===== src/rtl/aoc_uart_pkg.sv =====
// aoc_uart_pkg: FSM states, ASCII codes and UART defaults shared by the score reporter.
package aoc_uart_pkg;
  typedef enum logic [1:0] {IDLE, CONV, SKIP, SEND} state_e;
  localparam logic [7:0] ASCII_ZERO = 8'h30;
  localparam logic [7:0] ASCII_CR   = 8'h0D;
  localparam logic [7:0] ASCII_LF   = 8'h0A;
  localparam int DEFAULT_CLKS_PER_BIT = 217;
  // floor(w*log10(2))+1: decimal digits of the largest w-bit unsigned value
  function automatic int num_digits(input int w);
    return ((w * 1233) >>> 12) + 1;
  endfunction
endpackage


===== src/rtl/uart_tx_byte.sv =====
// uart_tx_byte: 8N1 byte serialiser; ready is high when idle or in the final stop-bit cycle,
// so a load in that cycle starts the next start bit with no idle gap.
module uart_tx_byte
  import aoc_uart_pkg::*;
#(
  parameter int CLKS_PER_BIT = DEFAULT_CLKS_PER_BIT
) (
  input  logic       clk,
  input  logic       rst_n,
  input  logic       load,
  input  logic [7:0] data,
  output logic       tx,
  output logic       ready
);
  localparam int CW = $clog2(CLKS_PER_BIT);
  localparam logic [CW-1:0] C_LAST = CW'(CLKS_PER_BIT - 1);
  logic [9:0] sh_q, sh_d;
  logic [3:0] bit_q, bit_d;
  logic [CW-1:0] cnt_q, cnt_d;
  logic act_q, act_d;
  logic end_bit;
  assign end_bit = cnt_q == C_LAST;
  assign ready   = !act_q || (end_bit && bit_q == 4'd9);
  assign tx      = sh_q[0];
  always_comb begin
    sh_d  = sh_q;
    bit_d = bit_q;
    cnt_d = cnt_q;
    act_d = act_q;
    if (act_q) begin
      cnt_d = end_bit ? '0 : cnt_q + 1'b1;
      if (end_bit) begin
        sh_d  = {1'b1, sh_q[9:1]};
        bit_d = bit_q + 4'd1;
      end
    end
    if (ready) begin
      act_d = load;
      cnt_d = '0;
      bit_d = '0;
      sh_d  = load ? {1'b1, data, 1'b0} : '1;
    end
  end
  always_ff @(posedge clk or negedge rst_n) begin
    if (!rst_n) begin
      sh_q  <= '1;
      bit_q <= '0;
      cnt_q <= '0;
      act_q <= 1'b0;
    end else begin
      sh_q  <= sh_d;
      bit_q <= bit_d;
      cnt_q <= cnt_d;
      act_q <= act_d;
    end
  end
endmodule


===== src/rtl/score_uart_tx.sv =====
// score_uart_tx: latches a score, converts it to decimal ASCII (leading zeros dropped) and sends it 8N1.
// Define SCORE_TX_CRLF_EN to append CR LF after the digits.
module score_uart_tx
  import aoc_uart_pkg::*;
#(
  parameter int WIDTH        = 32,
  parameter int CLKS_PER_BIT = DEFAULT_CLKS_PER_BIT
) (
  input  logic             clk,
  input  logic             rst_n,
  input  logic [WIDTH-1:0] score,
  input  logic             score_valid,
  output logic             tx,
  output logic             busy,
  output logic             done
);
  localparam int ND = num_digits(WIDTH);
  localparam int BW = 4 * ND;
  localparam int IW = $clog2(WIDTH + 1);
  localparam int DW = $clog2(ND + 1);
  localparam logic [IW-1:0] IT_LAST  = IW'(WIDTH - 1);
  localparam logic [DW-1:0] DIG_LAST = DW'(ND - 1);
`ifdef SCORE_TX_CRLF_EN
  localparam logic [1:0] TAIL_N = 2'd2;
`else
  localparam logic [1:0] TAIL_N = 2'd0;
`endif
  state_e state_q, state_d;
  logic [WIDTH-1:0] bin_q, bin_d;
  logic [BW-1:0] bcd_q, bcd_d, adj;
  logic [IW-1:0] it_q, it_d;
  logic [DW-1:0] dig_q, dig_d;
  logic [1:0] tail_q, tail_d;
  logic load, ready;
  logic [7:0] data;
  logic [3:0] top;
  // digits are consumed from the top nibble; dig_q counts digits still to send
  assign top  = bcd_q[BW-1 -: 4];
  assign busy = state_q != IDLE;
  always_comb begin
    state_d = state_q;
    bin_d   = bin_q;
    bcd_d   = bcd_q;
    it_d    = it_q;
    dig_d   = dig_q;
    tail_d  = tail_q;
    load    = 1'b0;
    done    = 1'b0;
    data    = ASCII_ZERO | {4'h0, top};
    adj     = bcd_q;
    for (int i = 0; i < ND; i++)
      if (bcd_q[4*i +: 4] >= 4'd5) adj[4*i +: 4] = bcd_q[4*i +: 4] + 4'd3;
    case (state_q)
      IDLE: if (score_valid) begin
        state_d = CONV;
        bin_d   = score;
        bcd_d   = '0;
        it_d    = '0;
        tail_d  = '0;
      end
      CONV: begin
        {bcd_d, bin_d} = {adj, bin_q} << 1;
        it_d = it_q + 1'b1;
        if (it_q == IT_LAST) begin
          state_d = SKIP;
          dig_d   = DIG_LAST;
        end
      end
      SKIP: begin
        bcd_d = bcd_q << 4;
        if (top != 4'd0 || dig_q == '0) begin
          load    = 1'b1;
          state_d = SEND;
        end else dig_d = dig_q - 1'b1;
      end
      SEND: if (ready) begin
        if (dig_q != '0) begin
          load  = 1'b1;
          bcd_d = bcd_q << 4;
          dig_d = dig_q - 1'b1;
        end else if (tail_q != TAIL_N) begin
          load   = 1'b1;
          data   = (tail_q == 2'd0) ? ASCII_CR : ASCII_LF;
          tail_d = tail_q + 2'd1;
        end else begin
          done    = 1'b1;
          state_d = IDLE;
        end
      end
      default: state_d = IDLE;
    endcase
  end
  always_ff @(posedge clk or negedge rst_n) begin
    if (!rst_n) begin
      state_q <= IDLE;
      bin_q   <= '0;
      bcd_q   <= '0;
      it_q    <= '0;
      dig_q   <= '0;
      tail_q  <= '0;
    end else begin
      state_q <= state_d;
      bin_q   <= bin_d;
      bcd_q   <= bcd_d;
      it_q    <= it_d;
      dig_q   <= dig_d;
      tail_q  <= tail_d;
    end
  end
  uart_tx_byte #(.CLKS_PER_BIT(CLKS_PER_BIT)) u_tx (
    .clk  (clk),
    .rst_n(rst_n),
    .load (load),
    .data (data),
    .tx   (tx),
    .ready(ready)
  );
endmodule


===== config.mk =====
export PLATFORM = asap7
export DESIGN_NAME = score_uart_tx
export DESIGN_NICKNAME = d
export VERILOG_FILES = /design/src/rtl/aoc_uart_pkg.sv /design/src/rtl/uart_tx_byte.sv /design/src/rtl/score_uart_tx.sv
export SDC_FILE = /design/constraint.sdc
export NUM_CORES = 1
export LEC_CHECK = 0
export ABC_AREA = 1
export BUFFER_PORTS_ARGS = -buffer_cell BUFx3_ASAP7_75t_R
export CAP_MARGIN = 10
export CORE_UTILIZATION = 44
export CORNER = BC
export CTS_CLUSTER_DIAMETER = 20
export DETAILED_ROUTE_END_ITERATION = 12
export GPL_TIMING_DRIVEN = 0
export PLACE_DENSITY = 0.7
export SLEW_MARGIN = 20
export SYNTH_ARGS = -nofsm -noshare
export SYNTH_HDL_FRONTEND = slang
export SYNTH_HIERARCHICAL = 1
export SYNTH_MINIMUM_KEEP_SIZE = 0
export SYNTH_SLANG_ARGS = --single-unit

===== constraint.sdc =====
# times in ps, capacitances in fF
create_clock -name clk -period 280 [get_ports clk]
set_clock_uncertainty 5 [all_clocks]
set_input_delay 28 -clock clk [delete_from_list [all_inputs] [get_ports clk]]
set_output_delay 28 -clock clk [all_outputs]
set_load 10 [all_outputs]

* Word level (Yosys, flattened, before mapping)
Index checks and enable logic that the tools add are counted.
** Cells by class
- Add/sub/neg operators :: 15
- Order comparisons :: 10
- Eq/ne operators :: 15
- Muxes and demuxes :: 58
- Reductions and logical operators :: 22
** Operator list (number)
- $pmux 40 s4 :: 1
- $mux 40 :: 3
- $mux 4 :: 16
- $pmux 32 s2 :: 1
- $ge 4x3->1 const B :: 10
- $add 4x2->4 const B :: 9
- $mux 32 :: 1
- $mux 10 :: 3
- $mux 6 :: 4
- $mux 8 :: 3
- $mux 2 :: 10
- $ne 2x2->1 const B :: 9
- $pmux 4 s3 :: 1
- $pmux 6 s2 :: 1
- $reduce_bool 2->1 :: 6
- $reduce_and 5->1 :: 2
- $mux 9 :: 1
- $add 8x1->8 const B :: 1
- $eq 8x8->1 const B :: 1
- $mux 1 :: 8
- $pmux 2 s4 :: 1
- $reduce_bool 4->1 :: 2
- $add 6x1->6 const B :: 1
- $eq 6x5->1 const B :: 1
- 19 further kinds :: 24
** Word-level totals
- Register bits after elaboration :: 109
- Bits of input ports :: 35
- Word-level logic and storage cells :: 130

* Longest topological paths before layout
Gate-level depths: netlist (run 1).
- Word-level depth :: 7
- Depth in mapped cells :: 12
- Mapped depth without buffers :: 11

* Cells and area by module
Netlist (run 1), hierarchy kept.
** By module, submodules not included
- score_uart_tx :: times used 1, cells an instance 629, area an instance 85.133 sq um, sequential area each 32.601 sq um
- uart_tx_byte :: times used 1, cells an instance 145, area an instance 20.252 sq um, sequential area each 8.340 sq um

* Least setup slack after synthesis (run 1)
OpenSTA, ideal clock, no wires.
- Path type :: register to register
- Start point :: register u_tx.cnt_q[5]
- End point :: register bcd_q[22]
- Library setup time :: 15.0 ps
- Arrival :: 242.3 ps
- Setup slack :: 17.6 ps
- Cell stages (with the launch flop) :: 12
- Buffers on the path :: 2
- Path through :: DFFASRHQNx1 -> NAND2x2 -> NOR2x1 -> AOI21x1 -> NOR2x1 -> NOR3x1 -> NOR2x2 -> NAND2x2 -> BUFx6f -> BUFx6f -> AOI21x1 -> AOI21x1
** On the way
- Word-level cells in the longest chain between the ends :: 5
** RTL lines
- start, declared :: RTL line uart_tx_byte.sv:19 : logic [CW-1:0] cnt_q, cnt_d;
- start signal, assigned :: RTL line uart_tx_byte.sv:53 : cnt_q <= cnt_d;
- $eq 8x8->1 :: RTL line uart_tx_byte.sv:22 : assign end_bit = cnt_q == C_LAST;
- $logic_and 1x1->1 :: RTL line uart_tx_byte.sv:23 : assign ready = !act_q || (end_bit && bit_q == 4'd9);
- $logic_or 1x1->1 :: RTL line uart_tx_byte.sv:23
- via ready :: RTL line score_uart_tx.sv:34 : logic load, ready;
- $ne 2x2->1 (no line)
- $reduce_and 3->1 (no line)
- end signal, assigned :: RTL line score_uart_tx.sv:97 : bcd_q <= '0;
- end signal, assigned :: RTL line score_uart_tx.sv:104 : bcd_q <= bcd_d;
- end, declared :: RTL line score_uart_tx.sv:30 : logic [BW-1:0] bcd_q, bcd_d, adj;
The timed path passes the listed nets, and every way through them passes these cells.
A chain may end at the register's enable or synchronous reset.

* Worst setup path in the final report (run 1)
- Start point :: register u_tx.cnt_q[0]
- End point :: register bcd_q[25]
The elaborated chain is that of the path after synthesis.

==> reports/qor.yml, run 1 <==
dr_total_vias: 7171
total_non_filler_cell_area_in_the_finished_layout_um2: 125
die_width_um: 17.5
synth_cell_type_count: 33
max_slew.worst_pin.slew_ps: 87.3
cp.required_ps: 314
detail_route.wirelength_um: 1890
netlist.area_leader.share_pct: 38.8
drc: 0
cts.reportedPaths.clkPinSlew_ps: 24
timing.critical_path.fanout_max: 10
wire_length_of_the_first_global_routing_pass_um: 3140
synth_area_leaders: "DFFASRHQNx1 (39%), AOI21x1 (12%), NOR2x1 (7.1%)"
detail_route.first_pass.iterations: 4
timing.hold.worst.class: "in -> reg"
synth_seq_cells: 108
fmaxAchievable_mhz: 3710
detail_route.wl_per_cell_um: 1.69
setup_viol: 0
vias_in_the_first_global_route: 6690
syn-cell-area_um2: 105
drv_slew: 0
die_area_um2: 305
vias_per_cell: 6.43
peak_supply_drop_mv: 8.45
height_of_the_chip_um: 17.5
antenna_violating_nets_post_route: 0
detail_route.wirelength.m2_um: 780
initial_core_util_pct: 44.3
power-per-cell-area_mw_per_mm2: 32900
core_um2: 238
port_buffers: 37
post-route-min-period_ps: 270
library_cell_with_the_largest_summed_area_after_synthesis: "DFFASRHQNx1"
globalRoute.totalOverflow: 0
post-route-period-util_pct: 96.3
initialDrtViolationCount: 143
worst_skew_pair.late_latency_ps: 53
ctsRootBufferMaster: "BUFx4"
timing_worst_setup_path_type: "reg -> reg"
timing.critical_path.to_type: "register"
fin_tns_setup_ps: 0
hold_violations: 0
outcome: "finished clean"
finish.net_count: 1033
grt_start_max_net_pins: 45
synth_top_flop_cell: "DFFASRHQNx1"
synthesis.instances: 774
synth.cells.most_frequent: "DFFASRHQNx1 (108), AOI21x1 (107), NOR2x1 (86)"
synthesized_area_per_cell_um2: 0.136
ys_seq_area_share_pct: 38.8
ctsLongestPathBuffers: 2
gp_routability_congestion: 0.549
dr_wl_m3_um: 983
timing.critical_path.arrival_ps: 304
placed_cell_area_um2: 117
async_reset_ff_share_pct: 100
fillCellCount: 1252
clock_sinks: 108
yosysWarningCount: 33
max-slew-margin-rel_pct: 72.7
n_antenna_cell: 0
cts_made_buffers: 9
timing.max_cap.violations: 0
htree_levels: 3
fin_worst_hold_slack_ps: 2.45
cell_row_count: 57
synth.most_common_cell: "DFFASRHQNx1"
drive_above_1_share_pct: 27.2
io_pins: 38
worstSetupStartpointType: "register"
areaGrowthSynthToFinish_pct: 18.3
detailed_place_hpwl_um: 1330
detailroute.wirelength.m4_um: 99
cts_tree: "done"
gr-usage-all-layers_pct: 7.75
final_core_util_pct: 52.5
p_leak_nw: 63.1
[worst max-delay path, stage by stage (launching register included)]
cell         delay (ps)
DFFASRHQNx1          54
NAND2x1              19
NOR2x1               13
AOI21x1              21
NOR2x2               19
BUFx6f               17
NOR3x1               16
NOR2x2               14
NAND2x2              12
BUFx6f               20
BUFx6f               20
AOI21x1              11
AOI21x1               9
[kinds of logic (layout without fill, tap and decap cells)]
kind of cell	after synthesis	in the layout	synth area share [%]
AND/OR/NAND/NOR	279	279	25.4
AO/OA/AOI/OAI	261	261	27.8
buffers and inverters	119	240	7.19
flip-flops	108	108	38.8
XOR/XNOR	4	4	0.609
other	3	110	0.125
[report_power, final]
| group | total, mW | switching [mW] | internal (mW) | leakage (nW) |
|---|---|---|---|---|
| Combinational | 2.59 | 1.55 | 1.04 | 49.1 |
| Sequential | 1.18 | 0.229 | 0.955 | 12.6 |
| Clock | 0.332 | 0.215 | 0.117 | 1.31 |
[routing by layer]
layer	global-route usage, %	part of all wire [%]	up-vias
M7	0	0	-
M6	0	0	0
M5	1.51	1.3	0
M4	1.78	5.2	17
M3	16.2	52	224
M2	18.2	41	4068
M1	-	-	2862
[state kept, by name, indices dropped and copies added, names as in the netlist, 4 cells and up]
signal	count
u_tx/cnt_q	8
u_tx/bit_q	4
u_tx/sh_q	9
bin_q	32
it_q	6
bcd_q	40
dig_q	4
[metrics by stage]
stage	power, mW	worst slack (ps)	instances
after floorplan	3.46	17.6	881
after global placement	3.71	-9.81	1032
after detailed placement	3.73	-9.95	1034
after CTS	4.08	-1.87	1099
after global routing	4.27	-0.496	1116
final	4.10	10.3	1116
[layout make-up]
type / count / area [µm²] / share of cell area (%)
clock buffers: 10 / 1.15 / 0.924
clock inverters: 5 / 0.919 / 0.737
tie cells: 110 / 4.81 / 3.86
multi-input cells: 544 / 56.8 / 45.6
plain buffers: 37 / 3.94 / 3.16
inverters: 82 / 3.66 / 2.94
well taps: 114 / 3.32 / 2.67
flip-flops and latches: 108 / 40.9 / 32.8
repair buffers: 106 / 9.08 / 7.29
[placed cells by master, fill, tap and decap left out, drive strengths merged]
cell type    n
DFFASRHQN  108
OR4          2
OR2          8
NAND2       74
TIELO        2
CKINVDC      2
AO21        59
NAND3        9
NOR2        90
BUF        153
AO22         2
AOI22       18
OAI21       62
AND3         8
AND2        76
NOR3        12
TIEHI      108
AO32         3
XOR2         4
OA21         8
AOI211       1
INV         85
AOI21      107
OAI22        1
[what timing repair did]
action | in CTS | in global routing
hold endpoints to repair | 57 | 1
hold buffers | 48 | 1
setup buffers | 2 | 16
gates resized for setup | 2 | 1
pin swaps | 2 | 2
setup endpoints to repair | 44 | 8
[final timing paths]
kind / startpoint / to / slack (ps) / cells past startpoint
max: u_tx/cnt_q[0] / bcd_q[25] / 10 / 12
min: score[22] / bin_q[22] / 2 / 5
max reg2reg: u_tx/cnt_q[0] / bcd_q[25] / 10 / 12
min reg2reg: it_q[5] / it_q[5] / 35 / 1
max in group asynchronous: rst_n / u_tx/sh_q[5] / 213 / 4
min in group asynchronous: rst_n / bin_q[25] / 3 / 4
Power figures use the tool's default switching activity.
==> inputs of run 2 (changes only) <==
--- a/config.mk
+++ b/config.mk
@@ -14,6 +14,7 @@
 export DETAILED_ROUTE_END_ITERATION = 12
 export GPL_TIMING_DRIVEN = 0
 export PLACE_DENSITY = 0.7
+export REMOVE_ABC_BUFFERS = 1
 export SLEW_MARGIN = 20
 export SYNTH_ARGS = -nofsm -noshare
 export SYNTH_HDL_FRONTEND = slang
==> reports/qor.yml, run 2 (synthesis results as in run 1) <==
hold_violations: 0  # unchanged
placed_cell_area_um2: 115  # was 117 µm²
dr_total_vias: 7116  # was 7171
initial_core_util_pct: 44.3  # unchanged
die_width_um: 17.5  # unchanged
areaGrowthSynthToFinish_pct: 17.7  # was 18.3%
initialDrtViolationCount: 85  # was 143
r2r-start: "state_q[1]"  # was u_tx/cnt_q[0]
fmaxAchievable_mhz: 3620  # was 3710 MHz
die_area_um2: 305  # unchanged
power-per-cell-area_mw_per_mm2: 33100  # was 32900 mW/mm²
largest_reg_flops: 40  # unchanged
drive_above_1_share_pct: 25.5  # was 27.2%
outcome: "finished clean"  # unchanged
pre_cts_ws_ps: -180  # was -9.95 ps
drc: 0  # unchanged
timing.critical_path.fanout_max: 24  # was 10
post-route-period-util_pct: 98.5  # was 96.3%
ctsRootBufferMaster: "BUFx4"  # unchanged
detailed_place_hpwl_um: 1150  # was 1330 µm
gr-usage-all-layers_pct: 7.50  # was 7.75%
vias_per_cell: 6.53  # was 6.43
timing.critical_path.to_type: "register"  # unchanged
peak_supply_drop_mv: 11.3  # was 8.45 mV
max_flop_register: "bcd_q"  # unchanged
fin_worst_hold_slack_ps: 2.01  # was 2.45 ps
worstSetupStartpointType: "register"  # unchanged
drv_slew: 0  # unchanged
gp_routability_congestion: 0.538  # was 0.549
vias_in_the_first_global_route: 6710  # was 6690
setup_viol: 0  # unchanged
hp-start: "score[18]"  # was score[22]
cp.required_ps: 314  # about the same
timing.hold.worst.class: "in -> reg"  # unchanged
cts_tree: "done"  # unchanged
fin_tns_setup_ps: 0  # unchanged
htree_levels: 3  # unchanged
max_slew.worst_pin.slew_ps: 155  # was 87.3 ps
antenna_violating_nets_post_route: 0  # unchanged
timing_worst_setup_path_type: "reg -> reg"  # unchanged
final_setup_margin_ps: 4.11  # was 10.3 ps
top_regs: "bcd_q (40), bin_q (32), u_tx/sh_q (9)"  # unchanged
total_non_filler_cell_area_in_the_finished_layout_um2: 124  # was 125 µm²
globalRoute.totalOverflow: 0  # unchanged
cts.reportedPaths.clkPinSlew_ps: 26  # was 24 ps
worstHoldPathCells: 5  # unchanged
detail_route.first_pass.iterations: 3  # was 4
setup_repair_after_global_routing_missed_its_margin: "true"
timing.critical_path.arrival_ps: 310  # was 304 ps
max-slew-margin-rel_pct: 51.7  # was 72.7%
p_leak_nw: 62.3  # was 63.1 nW
height_of_the_chip_um: 17.5  # unchanged
io_pins: 38  # unchanged
cts_made_buffers: 9  # unchanged
cell_row_count: 57  # unchanged
ctsLongestPathBuffers: 2  # unchanged
grt_start_max_net_pins: 50  # was 45
worst_skew_pair.late_latency_ps: 53  # about the same
r2r_cells: 9  # was 12
n_antenna_cell: 0  # unchanged
core_um2: 238  # unchanged
wire_length_of_the_first_global_routing_pass_um: 3080  # was 3140 µm
detail_route.wl_per_cell_um: 1.66  # was 1.69 µm
worstSetupStartpoint: "state_q[1]"  # was u_tx/cnt_q[0]
detail_route.wirelength_um: 1810  # was 1890 µm
fillCellCount: 1245  # was 1252
post-route-min-period_ps: 276  # was 270 ps
port_buffers: 37  # unchanged
finish.net_count: 1006  # was 1033
timing.max_cap.violations: 0  # unchanged
layout.cells.most_common_list: "DFFASRHQNx1 (108), TIEHIx1 (108), AOI21x1 (107)"  # unchanged
clock_sinks: 108  # unchanged
==> run 2: power by group <==
part	total (mW)	internal [mW]	switching (mW)
clock network	0.349	0.118	0.231
registers	1.18	0.955	0.221
logic	2.58	1.03	1.56
total	4.11	2.10	2.01
==> run 2: final timing paths <==
kind	end	slack, ps
setup / recovery	dig_q[2]	4
hold reg to reg	u_tx/sh_q[8]	35
max in group asynchronous	bin_q[22]	199
min in group asynchronous	u_tx/cnt_q[5]	10
hold / removal	bin_q[18]	2
setup reg to reg	dig_q[2]	4
==> run 2: critical path, cell delays in order (launching register included) <==
cell	delay (ps)
DFFASRHQNx1	57
INVx4	31
NOR2x2	20
BUFx16f	22
INVx3	26
BUFx16f	25
AOI21x1	13
NOR2x1	23
NAND3x1	12
NAND2x1	10
==> run 2: layout make-up <==
class / count / area (µm²) / share of cell area, %
inverters: 82 / 3.81 / 3.07
repair buffers: 111 / 10.7 / 8.67
flip-flops and latches: 108 / 40.9 / 33.0
tie cells: 110 / 4.81 / 3.88
multi-input cells: 549 / 57.5 / 46.4
clock inverters: 6 / 1.79 / 1.45
clock buffers: 10 / 1.09 / 0.882
well taps: 114 / 3.32 / 2.68
==> run 2: repair_timing <==
item                                    4_1_cts  5_1_grt
pin swaps                                     9        0
resized for setup                            10        4
setup buffers                                25        1
cloned                                        5        0
endpoints found under the setup margin       95       13
hold buffers                                 39        2
hold endpoints to repair                     55        2
==> run 2: metrics by stage <==
stage | utilization, % | instances | total power, mW
after detailed placement | 48.3 | 1002 | 3.66
after global routing | 52.2 | 1090 | 4.27
final | 52.2 | 1090 | 4.11
after CTS | 52.0 | 1087 | 4.11
after global placement | 47.4 | 995 | 3.68
after floorplan | - | 844 | 3.41
==> run 2: metal layers <==
metal	vias up	global-route usage [%]	wire, µm
M3	257	15.7	940
M4	32	1.71	114
M5	0	1.00	23
M7	-	0	0
M2	4012	18.0	735
M1	2815	-	-
M6	0	0	0
==> inputs of run 3 (changes only) <==
--- a/config.mk
+++ b/config.mk
@@ -8,12 +8,14 @@
 export ABC_AREA = 1
 export BUFFER_PORTS_ARGS = -buffer_cell BUFx3_ASAP7_75t_R
 export CAP_MARGIN = 10
+export CELL_PAD_IN_SITES_DETAIL_PLACEMENT = 1
+export CELL_PAD_IN_SITES_GLOBAL_PLACEMENT = 1
 export CORE_UTILIZATION = 44
 export CORNER = BC
 export CTS_CLUSTER_DIAMETER = 20
 export DETAILED_ROUTE_END_ITERATION = 12
 export GPL_TIMING_DRIVEN = 0
-export PLACE_DENSITY = 0.7
+export PLACE_DENSITY = 0.81
 export REMOVE_ABC_BUFFERS = 1
 export SLEW_MARGIN = 20
 export SYNTH_ARGS = -nofsm -noshare
==> reports/qor.yml, run 3 (synthesis results as in run 1) <==
worst_skew_pair.late_latency_ps: 55  # was 53 ps
peak_supply_drop_mv: 10.4  # was 11.3 mV
top_usage_layer: "M2"  # unchanged
die_area_um2: 305  # unchanged
ctsLongestPathBuffers: 2  # unchanged
cp.required_ps: 247  # was 314 ps
critical-path-top-cell-by-count: "AND2x2"  # was BUFx16f
die_width_um: 17.5  # unchanged
largest_reg_flops: 40  # unchanged
final_core_util_pct: 52.6  # was 52.2%
drv_slew: 0  # unchanged
detail_route.wl_per_cell_um: 1.93  # was 1.66 µm
initialDrtViolationCount: 169  # was 85
setup_repair_after_global_routing_missed_its_margin: "true"  # unchanged
cts_made_buffers: 9  # unchanged
hold_violations: 0  # unchanged
crit_path_end: "done"  # was dig_q[2]
post-route-min-period_ps: 273  # was 276 ps
timing.critical_path.arrival_ps: 240  # was 310 ps
detailed_place_hpwl_um: 1280  # was 1150 µm
worstSetupStartpoint: "u_tx/cnt_q[4]"  # was state_q[1]
finish.net_count: 1014  # was 1006
setup_viol: 0  # unchanged
top_regs: "bcd_q (40), bin_q (32), u_tx/sh_q (9)"  # unchanged
dr_wl_m3_um: 1140  # was 940 µm
timing.reg2reg.setup_slack_ps: 9  # was 4 ps
cell_row_count: 57  # unchanged
timing.rr.end: "bcd_q[18]"  # was dig_q[2]
globalRoute.totalOverflow: 0  # unchanged
p_leak_nw: 63.2  # was 62.3 nW
n_antenna_cell: 0  # unchanged
max-slew-margin-rel_pct: 51.7  # about the same
timing.critical_path.to_type: "output port"  # was register
areaGrowthSynthToFinish_pct: 18.6  # was 17.7%
cts_tree: "done"  # unchanged
drc: 0  # unchanged
htree_levels: 3  # unchanged
groute.layer.m3.usage_pct: 18.9  # was 15.7%
grt_start_max_net_pins: 44  # was 50
power-per-cell-area_mw_per_mm2: 33600  # was 33100 mW/mm²
r2r_cells: 10  # was 9
timing.critical_path.cells: "NOR2x1, AND2x2, AOI21x1, BUFx6f, NOR2x2, AND2x2, AND2x2, BUFx4f"  # was INVx4, NOR2x2, BUFx16f, INVx3, BUFx16f, AOI21x1, NOR2x1, NAND3x1, NAND2x1
dr_total_vias: 7339  # was 7116
worstSetupStartpointType: "register"  # unchanged
initial_core_util_pct: 44.3  # unchanged
timing.max_cap.violations: 0  # unchanged
port_buffers: 37  # unchanged
crit_path_top_delay_cell: "DFFASRHQNx1"  # unchanged
io_pins: 38  # unchanged
ctsRootBufferMaster: "BUFx4"  # unchanged
max_flop_register: "bcd_q"  # unchanged
cell_count_after_placement: 1003  # was 1002
detailroute.wirelength.m4_um: 106  # was 114 µm
outcome: "finished clean"  # unchanged
vias_in_the_first_global_route: 7129  # was 6710
detail_route.wirelength_um: 2120  # was 1810 µm
grt.m2_usage_pct: 20.6  # was 18.0%
r2r-start: "u_tx/cnt_q[4]"  # was state_q[1]
timing_worst_setup_path_type: "reg -> out"  # was reg -> reg
height_of_the_chip_um: 17.5  # unchanged
vias_per_cell: 6.68  # was 6.53
drive_above_1_share_pct: 26.0  # was 25.5%
fin_tns_setup_ps: 0  # unchanged
gp_routability_congestion: 0.516  # was 0.538
layout.cells.most_common_list: "DFFASRHQNx1 (108), TIEHIx1 (108), AOI21x1 (107)"  # unchanged
power_mw: 4.20  # was 4.11 mW
post_layout_nonfiller_instances: 1098  # was 1090
timing.hold.worst.class: "in -> reg"  # unchanged
cts.reportedPaths.clkPinSlew_ps: 32  # was 26 ps
gr-usage-all-layers_pct: 8.70  # was 7.50%
gr-usage-m4_pct: 1.04  # was 1.71%
wire_length_of_the_first_global_routing_pass_um: 3490  # was 3080 µm
max_slew.worst_pin.slew_ps: 154  # was 155 ps
clock_sinks: 108  # unchanged
detail_route.wirelength.m2_um: 840  # was 735 µm
antenna_violating_nets_post_route: 0  # unchanged
timing.critical_path.fanout_max: 5  # was 24
post-route-period-util_pct: 97.4  # was 98.5%
slowest_delay_ps: 55  # was 57 ps
detail_route.first_pass.iterations: 3  # unchanged
fmaxAchievable_mhz: 3670  # was 3620 MHz
core_um2: 238  # unchanged
run 3: changes by cell type in the layout (fill, tap and decap cells not counted), sizes merged:
cell     previous run  this run
NAND2              77        78
BUF               121       128
NOR2               91        90
CKINVDC             5         6
run 3: power by group:
part	switching, mW	leakage, nW	internal (mW)
registers	0.231	12.6	0.955
logic	1.60	49.0	1.06
clock network	0.248	1.48	0.109
run 3: worst min path at each step:
stage	startpoint	endpoint	slack, ps	cells after the start
final	score[27]	bin_q[27]	0.1	5
after global routing	score[9]	bin_q[9]	0.04	5
after CTS	score[16]	bin_q[16]	0.1	5
after detailed placement	rst_n	u_tx/bit_q[3]	30	1
after global placement	it_q[5]	it_q[5]	34	1
after floorplan	rst_n	u_tx/sh_q[0]	-3	0
run 3: through the flow:
stage	hold slack (ps)	instance area, µm²	setup slack, ps
floorplan	-2.79	106	-383
global placement	34.0	113	-535
detailed placement	30.4	115	-186
CTS	0.107	124	0.914
global route	0.0359	125	-1.09
finish	0.135	125	7.26
run 3: cell type report:
class	instances	area, µm²
fill	1662	113
multi-input combinational	549	57.5
sequential	108	40.9
timing repair buffer	119	11.7
tie	110	4.81
inverter	82	3.76
tap	114	3.32
clock inverter	7	2.11
clock buffer	9	0.919
run 3: metal layers:
layer	vias up	share of wire (%)
M1	2831	-
M2	4222	40
M3	250	54
M4	36	5.0
M5	0	1.4
M6	0	0
M7	-	0
run 3: timing repair:
item,in CTS,in global routing
hold endpoints to repair,57,4
hold buffers,42,4
gates resized for setup,9,3
setup endpoints to repair,95,15
setup buffers,26,2
gates cloned,5,0
pin swaps,8,0
run 3: critical path: cells and delay by family (launching register included):
kind	cells	cell delay (ps)
AO/OA/AOI/OAI	1	10
buffers and inverters	2	34
flip-flops	1	55
AND/OR/NAND/NOR	5	84
